<file path="config.mk">
export PLATFORM = asap7
export DESIGN_NAME = spmv_kernel_scheduler
export DESIGN_NICKNAME = d
export VERILOG_FILES = /design/src/rtl/spmv_kernel_scheduler.sv
export SDC_FILE = /design/constraint.sdc
export NUM_CORES = 1
export LEC_CHECK = 0
export BUFFER_PORTS_ARGS = -buffer_cell BUFx3_ASAP7_75t_R
export CORE_MARGIN = 1
export CORE_UTILIZATION = 45
export CORNER = TC
export CTS_CLUSTER_SIZE = 24
export DETAILED_ROUTE_END_ITERATION = 16
export PLACE_DENSITY = 0.76
export SLEW_MARGIN = 10
export SYNTH_ARGS = -nofsm -noshare
export SYNTH_HDL_FRONTEND = slang
export SYNTH_SLANG_ARGS = --single-unit
</file>
<file path="constraint.sdc">
# times in ps, capacitances in fF
create_clock -name aclk -period 540 [get_ports aclk]
set_clock_uncertainty 5 [all_clocks]
set_input_delay 108 -clock aclk [delete_from_list [all_inputs] [get_ports aclk]]
set_output_delay 108 -clock aclk [all_outputs]
set_load 2 [all_outputs]
</file>
<file path="src/rtl/spmv_kernel_scheduler.sv">
// Launch sequencer for the SpMV kernels: start-edge detection, row/nnz snapshot,
// round-robin dispatch over one command port, completion tracking and runtime counters.
module spmv_kernel_scheduler #(
   parameter int CONF_NUM_KERNEL = 4,
   parameter int KID_W = (CONF_NUM_KERNEL > 1) ? $clog2(CONF_NUM_KERNEL) : 1
) (
   input  logic                            aclk,
   input  logic                            aresetn,
   input  logic [32*3*CONF_NUM_KERNEL-1:0] config_wire,
   output logic                            cmd_valid,
   input  logic                            cmd_ready,
   output logic [KID_W-1:0]                cmd_kid,
   output logic [31:0]                     cmd_row,
   output logic [31:0]                     cmd_nnz,
   input  logic [CONF_NUM_KERNEL-1:0]      kernel_done,
   output logic [CONF_NUM_KERNEL-1:0]      done_pulse,
   output logic [32*CONF_NUM_KERNEL-1:0]   status_wire,
   output logic [32*CONF_NUM_KERNEL-1:0]   cycles_wire
);

   localparam int N = CONF_NUM_KERNEL;

   typedef enum logic [2:0] {
      ST_IDLE = 3'd0,
      ST_PEND = 3'd1,
      ST_RUN  = 3'd2,
      ST_DONE = 3'd3,
      ST_ERR  = 3'd4
   } kstate_e;

   kstate_e          state_q [N];
   logic [31:0]      row_q [N];
   logic [31:0]      nnz_q [N];
   logic [N-1:0]     start_q;
   logic [N-1:0]     done_pulse_q;
   logic [KID_W-1:0] rr_q;
   logic             cmd_valid_q;
   logic [KID_W-1:0] cmd_kid_q;
   logic [31:0]      cmd_row_q;
   logic [31:0]      cmd_nnz_q;

   logic [N-1:0]     start_now;
   logic [N-1:0]     accept;
   logic [31:0]      cfg_row [N];
   logic [31:0]      cfg_nnz [N];
   logic             grant_vld_d;
   logic [KID_W-1:0] grant_kid_d;

   // Per-kernel config decode, status/runtime export and the saturating runtime counter.
   for (genvar g = 0; g < N; g++) begin : g_k
      logic [31:0] cyc_q;

      assign start_now[g] = config_wire[96*g];
      assign cfg_row[g]   = config_wire[96*g+32 +: 32];
      assign cfg_nnz[g]   = config_wire[96*g+64 +: 32];
      assign accept[g]    = start_now[g] & ~start_q[g] &
                            ((state_q[g] == ST_IDLE) || (state_q[g] == ST_DONE) ||
                             (state_q[g] == ST_ERR));

      assign status_wire[32*g +: 32] = {29'd0, 3'(state_q[g])};
      assign cycles_wire[32*g +: 32] = cyc_q;

      always_ff @(posedge aclk or negedge aresetn) begin
         if (!aresetn) begin
            cyc_q <= '0;
         end else if (accept[g]) begin
            cyc_q <= '0;
         end else if (((state_q[g] == ST_PEND) || (state_q[g] == ST_RUN)) &&
                      (cyc_q != 32'hFFFF_FFFF)) begin
            cyc_q <= cyc_q + 32'd1;
         end
      end
   end

   // Walk from the farthest candidate back to the nearest so the first PEND after rr_q wins.
   always_comb begin
      grant_vld_d = 1'b0;
      grant_kid_d = '0;
      for (int off = N; off >= 1; off--) begin
         if (state_q[(int'(rr_q) + off) % N] == ST_PEND) begin
            grant_vld_d = 1'b1;
            grant_kid_d = KID_W'((int'(rr_q) + off) % N);
         end
      end
   end

   always_ff @(posedge aclk or negedge aresetn) begin
      if (!aresetn) begin
         for (int i = 0; i < N; i++) begin
            state_q[i] <= ST_IDLE;
            row_q[i]   <= '0;
            nnz_q[i]   <= '0;
         end
         start_q      <= '0;
         done_pulse_q <= '0;
         rr_q         <= KID_W'(N - 1);
         cmd_valid_q  <= 1'b0;
         cmd_kid_q    <= '0;
         cmd_row_q    <= '0;
         cmd_nnz_q    <= '0;
      end else begin
         start_q      <= start_now;
         done_pulse_q <= '0;

         // Granting only while the port is idle gives the one-cycle bubble after each launch.
         if (cmd_valid_q && cmd_ready) begin
            cmd_valid_q <= 1'b0;
         end else if (!cmd_valid_q && grant_vld_d) begin
            cmd_valid_q <= 1'b1;
            cmd_kid_q   <= grant_kid_d;
            cmd_row_q   <= row_q[grant_kid_d];
            cmd_nnz_q   <= nnz_q[grant_kid_d];
            rr_q        <= grant_kid_d;
         end

         for (int i = 0; i < N; i++) begin
            case (state_q[i])
               ST_PEND: begin
                  if (cmd_valid_q && cmd_ready && (cmd_kid_q == KID_W'(i)))
                     state_q[i] <= ST_RUN;
               end
               ST_RUN: begin
                  if (kernel_done[i]) begin
                     state_q[i]      <= ST_DONE;
                     done_pulse_q[i] <= 1'b1;
                  end
               end
               default: begin
                  if (accept[i]) begin
                     row_q[i]   <= cfg_row[i];
                     nnz_q[i]   <= cfg_nnz[i];
                     state_q[i] <= ((cfg_row[i] != 32'd0) && (cfg_nnz[i] != 32'd0)) ?
                                   ST_PEND : ST_ERR;
                  end
               end
            endcase
         end
      end
   end

   assign cmd_valid  = cmd_valid_q;
   assign cmd_kid    = cmd_kid_q;
   assign cmd_row    = cmd_row_q;
   assign cmd_nnz    = cmd_nnz_q;
   assign done_pulse = done_pulse_q;

endmodule

</file>
==> results of run 1 <==
[per-layer routing]
layer / wire [um] / up-vias / GRT usage, %
M6: 3 / 0 / 0
M1: - / 9571 / -
M2: 3310 / 15000 / 29.5
M3: 4230 / 2401 / 22.0
M4: 1620 / 400 / 5.48
M7: 0 / - / 0
M5: 522 / 6 / 3.85
[area by class of cell]
type | count | area, sq um | area share (%)
Sequential cell | 473 | 179 | 41.2
Multi-Input combinational cell | 1508 | 152 | 35.0
Timing Repair Buffer | 529 | 48.2 | 11.1
Clock buffer | 43 | 10.9 | 2.52
Inverter | 228 | 9.97 | 2.29
Tie cell | 589 | 25.8 | 5.93
Tap cell | 261 | 7.61 | 1.75
Clock inverter | 9 | 0.831 | 0.191
[kinds of logic (layout without fill, tap and decap cells)]
kind of cell           after synthesis  after routing  share of synthesized area [%]
other                                2            589                         0.0242
XOR/XNOR                            32             32                           1.42
AO/OA/AOI/OAI                      687            687                           20.5
flip-flops                         473            473                           49.6
AND/OR/NAND/NOR                    789            789                           20.2
buffers and inverters              497            809                           8.31
[through the flow]
step	util (%)	area (sq um)	power, uW	cells
4_1_cts	54.6	434	3590	3637
2_1_floorplan	-	387	2440	3067
5_1_grt	54.7	435	3710	3640
3_5_place_dp	53.1	422	2800	3581
3_3_place_gp	53.1	422	2780	3581
6_report	54.7	435	3600	3640
[sequential cells by signal, summed over array words and instances (netlist names)]
signal,cells
status_wire,12
cmd_kid,2
cmd_row,32
rr_q,2
nnz_q,128
cmd_nnz,32
row_q,128
g_k.cyc_q,128
start_q,4
cmd_valid,1
done_pulse,4
[power groups by stage]
| stage | logic, uW | registers [uW] | clock network (uW) |
|---|---|---|---|
| 6_report | 1410 | 1380 | 809 |
| 5_1_grt | 1470 | 1390 | 845 |
| 4_1_cts | 1400 | 1380 | 815 |
| 3_5_place_dp | 1400 | 1400 | 0 |
| 3_3_place_gp | 1380 | 1400 | 0 |
| 2_1_floorplan | 1070 | 1360 | 0 |
[critical path, stage by stage (launching register included)]
cell and delay (ps):
DFFASRHQNx1 80, OR5x1 72, OR4x1 61, OR5x1 55, OR4x2 62, NAND2x2 38
AO21x1 37, AND3x1 28
[cell usage after synthesis, types with 2 or more instances]
| library cell | count | area, sq um |
|---|---|---|
| NOR2x1 | 283 | 24.8 |
| OAI22x1 | 2 | 0.292 |
| AOI221x1 | 3 | 0.612 |
| AO32x1 | 3 | 0.350 |
| BUFx2 | 265 | 19.3 |
| AOI21x1 | 56 | 6.53 |
| AND5x1 | 4 | 0.467 |
| OA211x2 | 19 | 2.22 |
| NOR3x1 | 6 | 0.962 |
| DFFASRHQNx1 | 473 | 179 |
| OA21x2 | 24 | 2.45 |
| OR4x1 | 73 | 7.45 |
| BUFx12f | 2 | 0.525 |
| XOR2x2 | 3 | 0.481 |
| OR5x1 | 55 | 6.42 |
| AO21x1 | 354 | 31.0 |
| AND4x1 | 13 | 1.33 |
| OR2x2 | 30 | 2.62 |
| NAND3x1 | 5 | 0.802 |
| OAI21x1 | 116 | 13.5 |
| INVx1 | 228 | 9.97 |
| NAND2x1 | 56 | 4.90 |
| AOI211x1 | 34 | 5.95 |
| AO221x1 | 67 | 9.77 |
| AND2x2 | 75 | 6.56 |
| AND2x4 | 2 | 0.292 |
| AND3x1 | 128 | 11.2 |
| AOI22x1 | 3 | 0.437 |
| XNOR2x2 | 29 | 4.65 |
| OR3x1 | 57 | 4.99 |
[path summary, 6_finish.rpt]
path                                        from               end  slack (ps)  cells after the start
worst min-delay path             config_wire[96]        start_q[1]          17                      2
worst max register to register   g_k[1].cyc_q[0]  g_k[1].cyc_q[17]          71                      7
min in group asynchronous                aresetn         nnz_q[41]          20                      2
worst min register to register  g_k[0].cyc_q[13]  g_k[0].cyc_q[13]          55                      1
max in group asynchronous                aresetn     done_pulse[3]         283                      4
worst max-delay path             g_k[1].cyc_q[0]  g_k[1].cyc_q[17]          71                      7
==> flow_summary_export.csv, run 1 <==
group,metric,value,unit
run_status,status,"completed",
timing,finalCritPeriodShare,86.9,%
worst_setup_path,cp-end-kind,"flip-flop",
floorplanning,start_util,45.5,%
synth,seq_area_frac_synth,49.6,%
pwr,leakage,0.328,uW
pwr,clkPwrFrac,22.5,%
hold_path,hold_path.class,"primary input to flip-flop",
synth,ys.flop_type,"DFFASRHQNx1",
floorplanning,ios,718,
timing,setup-tns-final,0,ps
grt,grt_max_degree,129,
clocking,clockRootBuffer,"BUFx8",
detailed_routing,drc,0,
synth,synth.distinct_cells,42,
detailed_routing,dr_total_vias,27400,
synth,yosysWarnings,1,
finish,syn_to_final_growth,20.2,%
floorplanning,die-area,921,sq um
worst_setup_path,path_class,"flip-flop to flip-flop",
timing,layout_setup_ws,70.6,ps
synth,synthCells,2480,
synth,netlist_area,362,sq um
timing,whs,16.8,ps
synth,synth-seq-cells,473,
finish,drive_gt1_share,22.8,%
pwr,vdd.ir_drop.worst,3580,uV
pwr,seqPwrFrac,38.4,%
clocking,cts_resized,0,
finish,num-fill-cells,4178,
placed_design,dp_hpwl,7330,um
worst_setup_path,crit_required,616,ps
detailed_routing,wl,9680,um
floorplanning,die_h,30.3,um
detailed_routing,drt_iter0_drc,865,
pwr,power.density,8280,nW/um^2
pwr,switchingPower,1300,uW
synth,async_flop_share,100,%
finish,fin_nets,3748,
grt,grt_pass1_wl,14300,um
detailed_routing,avgViaCountPerCell,7.53,
finish,layout_commonest_cell,"BUFx3",
clocking,cts_hold_buf,4,
flow_run,drv_cap,0,
worst_setup_path,critPathMaxFanout,13,
grt,overflow,0,
pwr,p_int,2290,uW
floorplanning,fp.dieW,30.3,um
timing,max_freq,2130,MHz
finish,most-common-layout-cells,"BUFx3 (507), DFFASRHQNx1 (473), TIEHIx1 (473), AO21x1 (354), NOR2x1 (283)",
worst_setup_path,setup.worst_path.start_class,"flip-flop",
worst_setup_path,arrival,545,ps
clocking,cts-htree-levels,1,
clocking,clock_latency,104,ps
timing,hold_viol,0,
timing,tightest_slew,272,ps
clocking,cts_buffer_depth,3,
detailed_routing,drtPass1Iterations,4,
clocking,tritoncts,"built",
clocking,cts_sinks,473,
detailed_routing,wire_per_inst,2.66,um
pwr,pwr-share-comb,39.1,%
floorplanning,num_rows,104,
clocking,cts_buffers,28,
placed_design,dpl_worst_slack,85.1,ps
detailed_routing,postRouteAntennaNets,0,
grt,grt_pass1_vias,24100,
placed_design,numPortBuffers,477,
timing,relSlewSlack,15.0,%
pwr,sw_frac_of_total,36.2,%
clocking,cts_setup_buffers,0,
grt,track_usage,12.2,%
timing,rsz0062_at_grt,"no",
floorplanning,core_area,795,sq um
synth,syn_area_per_cell,0.146,sq um
finish,antenna_cells,0,
clocking,path_clk_slew,20,ps
timing,finalSetupViolCount,0,
placed_design,gp_congestion,0.575,
timing,period_needed,469,ps
timing,finalMaxSlewViolations,0,
No activity file was read; power rests on OpenSTA's default activity.
==> run 2: changes to the inputs <==
--- a/config.mk
+++ b/config.mk
@@ -9,6 +9,7 @@
 export CORE_MARGIN = 1
 export CORE_UTILIZATION = 45
 export CORNER = TC
+export CTS_BUF_LIST = BUFx2_ASAP7_75t_R
 export CTS_CLUSTER_SIZE = 24
 export DETAILED_ROUTE_END_ITERATION = 16
 export PLACE_DENSITY = 0.76
==> constraint.sdc (replaced) <==
# times in ps, capacitances in fF
create_clock -name aclk -period 540 [get_ports aclk]
set_clock_uncertainty 5 [all_clocks]
set_input_delay 27 -clock aclk [delete_from_list [all_inputs] [get_ports aclk]]
set_output_delay 27 -clock aclk [all_outputs]
set_load 2 [all_outputs]
==> flow_summary_export.csv, run 2 (synthesis results as in run 1) <==
group,metric,value,unit
finish,syn_to_final_growth,51.8,%
finish,regArea,179,sq um
grt,use_m3,25.7,%
detailed_routing,avgViaCountPerCell,7.24,
finish,top_regs,"g_k.cyc_q x128, nnz_q x128, row_q x128",
grt,grt.busiest_layer,"M2",
worst_setup_path,reg2reg_depth,8,
floorplanning,num_rows,104,
grt,track_usage,13.7,%
placed_design,placed_cell_area,421,sq um
worst_setup_path,regToRegStartpoint,"status_wire[0]",
floorplanning,die-area,921,sq um
timing,hold_viol,0,
hold_path,min-delay-start,"config_wire[358]",
finish,drive_gt1_share,48.4,%
detailed_routing,drt_iter0_drc,1195,
floorplanning,start_util,45.5,%
worst_setup_path,arrival,627,ps
floorplanning,die_h,30.3,um
hold_path,hold_path.class,"primary input to flip-flop",
timing,finalSetupViolCount,0,
worst_setup_path,cp_common_cell,"OAI21x1",
grt,grt_pass1_vias,28300,
finish,multi_input_area,152,sq um
grt,overflow,0,
grt,m2_usage,32.5,%
placed_design,gp_congestion,0.573,
timing,tightest_slew,443,ps
timing,rsz0062_at_grt,"no",
worst_setup_path,critPathMaxFanout,128,
run_status,status,"complete, but fails checks",
worst_setup_path,path_class,"flip-flop to flip-flop",
detailed_routing,dr_total_vias,38500,
finish,final_area,549,sq um
detailed_routing,drc,0,
pwr,power.density,7050,nW/um^2
timing,setup-tns-final,0,ps
detailed_routing,drtPass1Iterations,5,
worst_setup_path,critPathSlowestCell,"DFFASRHQNx1",
timing,whs,12.8,ps
worst_setup_path,r2r_end,"cmd_row[22]",
grt,grt_max_degree,129,
finish,final_util,69.1,%
clocking,cts_buffer_depth,3,
finish,most-common-layout-cells,"BUFx2 (1721), BUFx3 (500), DFFASRHQNx1 (473), TIEHIx1 (473), AO21x1 (354)",
placed_design,numPortBuffers,477,
detailed_routing,wire_per_inst,2.66,um
worst_setup_path,setup.worst_path.start_class,"flip-flop",
clocking,clockRootBuffer,"BUFx2",
finish,fin_nets,5395,
clocking,cts-htree-levels,3,
worst_setup_path,cp-end-kind,"flip-flop",
placed_design,dp_hpwl,7290,um
clocking,tritoncts,"built",
flow_run,drv_cap,0,
floorplanning,ios,718,
hold_path,hold_depth,7,
clocking,clock_latency,128,ps
floorplanning,fp.dieW,30.3,um
detailed_routing,wl,14200,um
finish,layout_commonest_cell,"BUFx2",
floorplanning,core_area,795,sq um
worst_setup_path,rrSetupSlack,7,ps
worst_setup_path,path_cells,"INVx1, AO32x1, AND3x1, OAI21x1, BUFx6f, AO21x1, OAI21x1, AO221x1",
grt,grt_pass1_wl,16100,um
pwr,leakage,0.437,uW
detailed_routing,postRouteAntennaNets,0,
run_status,violations,"max-slew violations",
worst_setup_path,crit_path_max_incr_delay,100,ps
finish,num-fill-cells,3170,
finish,antenna_cells,0,
clocking,cts_sinks,473,
timing,max_freq,1880,MHz
timing,finalCritPeriodShare,98.7,%
timing,period_needed,533,ps
timing,relSlewSlack,-38.4,%
clocking,path_clk_slew,29,ps
worst_setup_path,crit_required,634,ps
timing,finalMaxSlewViolations,131,
clocking,cts_buffers,86,
pwr,vdd.ir_drop.worst,2700,uV
grt,grtUsagem4,5.73,%
hold_path,holdPathEnd,"nnz_q[6]",
[run 2: worst max-delay path by stage]
stage | startpoint | to | slack (ps) | cells past startpoint
3_5_place_dp | g_k[1].cyc_q[0] | g_k[1].cyc_q[17] | 87 | 7
5_1_grt | status_wire[64] | cmd_row[23] | 30 | 8
2_1_floorplan | g_k[1].cyc_q[0] | g_k[1].cyc_q[14] | 120 | 9
4_1_cts | g_k[1].cyc_q[0] | g_k[1].cyc_q[17] | 85 | 7
6_report | status_wire[0] | cmd_row[22] | 7 | 8
3_3_place_gp | g_k[1].cyc_q[0] | g_k[1].cyc_q[17] | 89 | 7
[run 2: per-layer routing]
| metal | wire length (um) | vias up |
|---|---|---|
| M3 | 6820 | 4901 |
| M6 | 21 | 6 |
| M5 | 998 | 20 |
| M2 | 3810 | 19700 |
| M1 | - | 12900 |
| M7 | 17 | - |
| M4 | 2490 | 956 |
[run 2: worst max-delay path, delay by kind of cell (launching register included)]
kind	cells	cell delay, ps
AOI/OAI and AO/OA	5	170
buffers and inverters	2	74
DFF	1	100
and+or+nand+nor	1	29
[run 2: layout make-up]
| class | count | area share (%) |
|---|---|---|
| clock inverter | 17 | 0.186 |
| sequential | 473 | 32.7 |
| timing repair buffer | 2118 | 29.9 |
| tie | 589 | 4.69 |
| inverter | 228 | 1.82 |
| clock buffer | 124 | 1.65 |
| tap | 261 | 1.39 |
| multi-input combinational | 1508 | 27.7 |
[run 2: what timing repair did]
item	CTS	global route
hold endpoints to repair	632	286
hold buffers	745	853
setup buffers	0	0
[run 2: per-stage QoR]
step | instances | total power, uW | setup slack (ps)
final | 5318 | 3870 | 7.15
after global routing | 5318 | 3950 | 29.7
after CTS | 4463 | 3600 | 85.5
after detailed placement | 3577 | 2790 | 87.3
after global placement | 3577 | 2780 | 89.3
after floorplan | 3067 | 2440 | 120
[run 2: where the power goes]
part | switching [uW] | leakage, uW | internal [uW]
clock network | 416 | 0.00938 | 233
logic | 924 | 0.344 | 900
registers | 192 | 0.0830 | 1200
total | 1530 | 0.437 | 2340
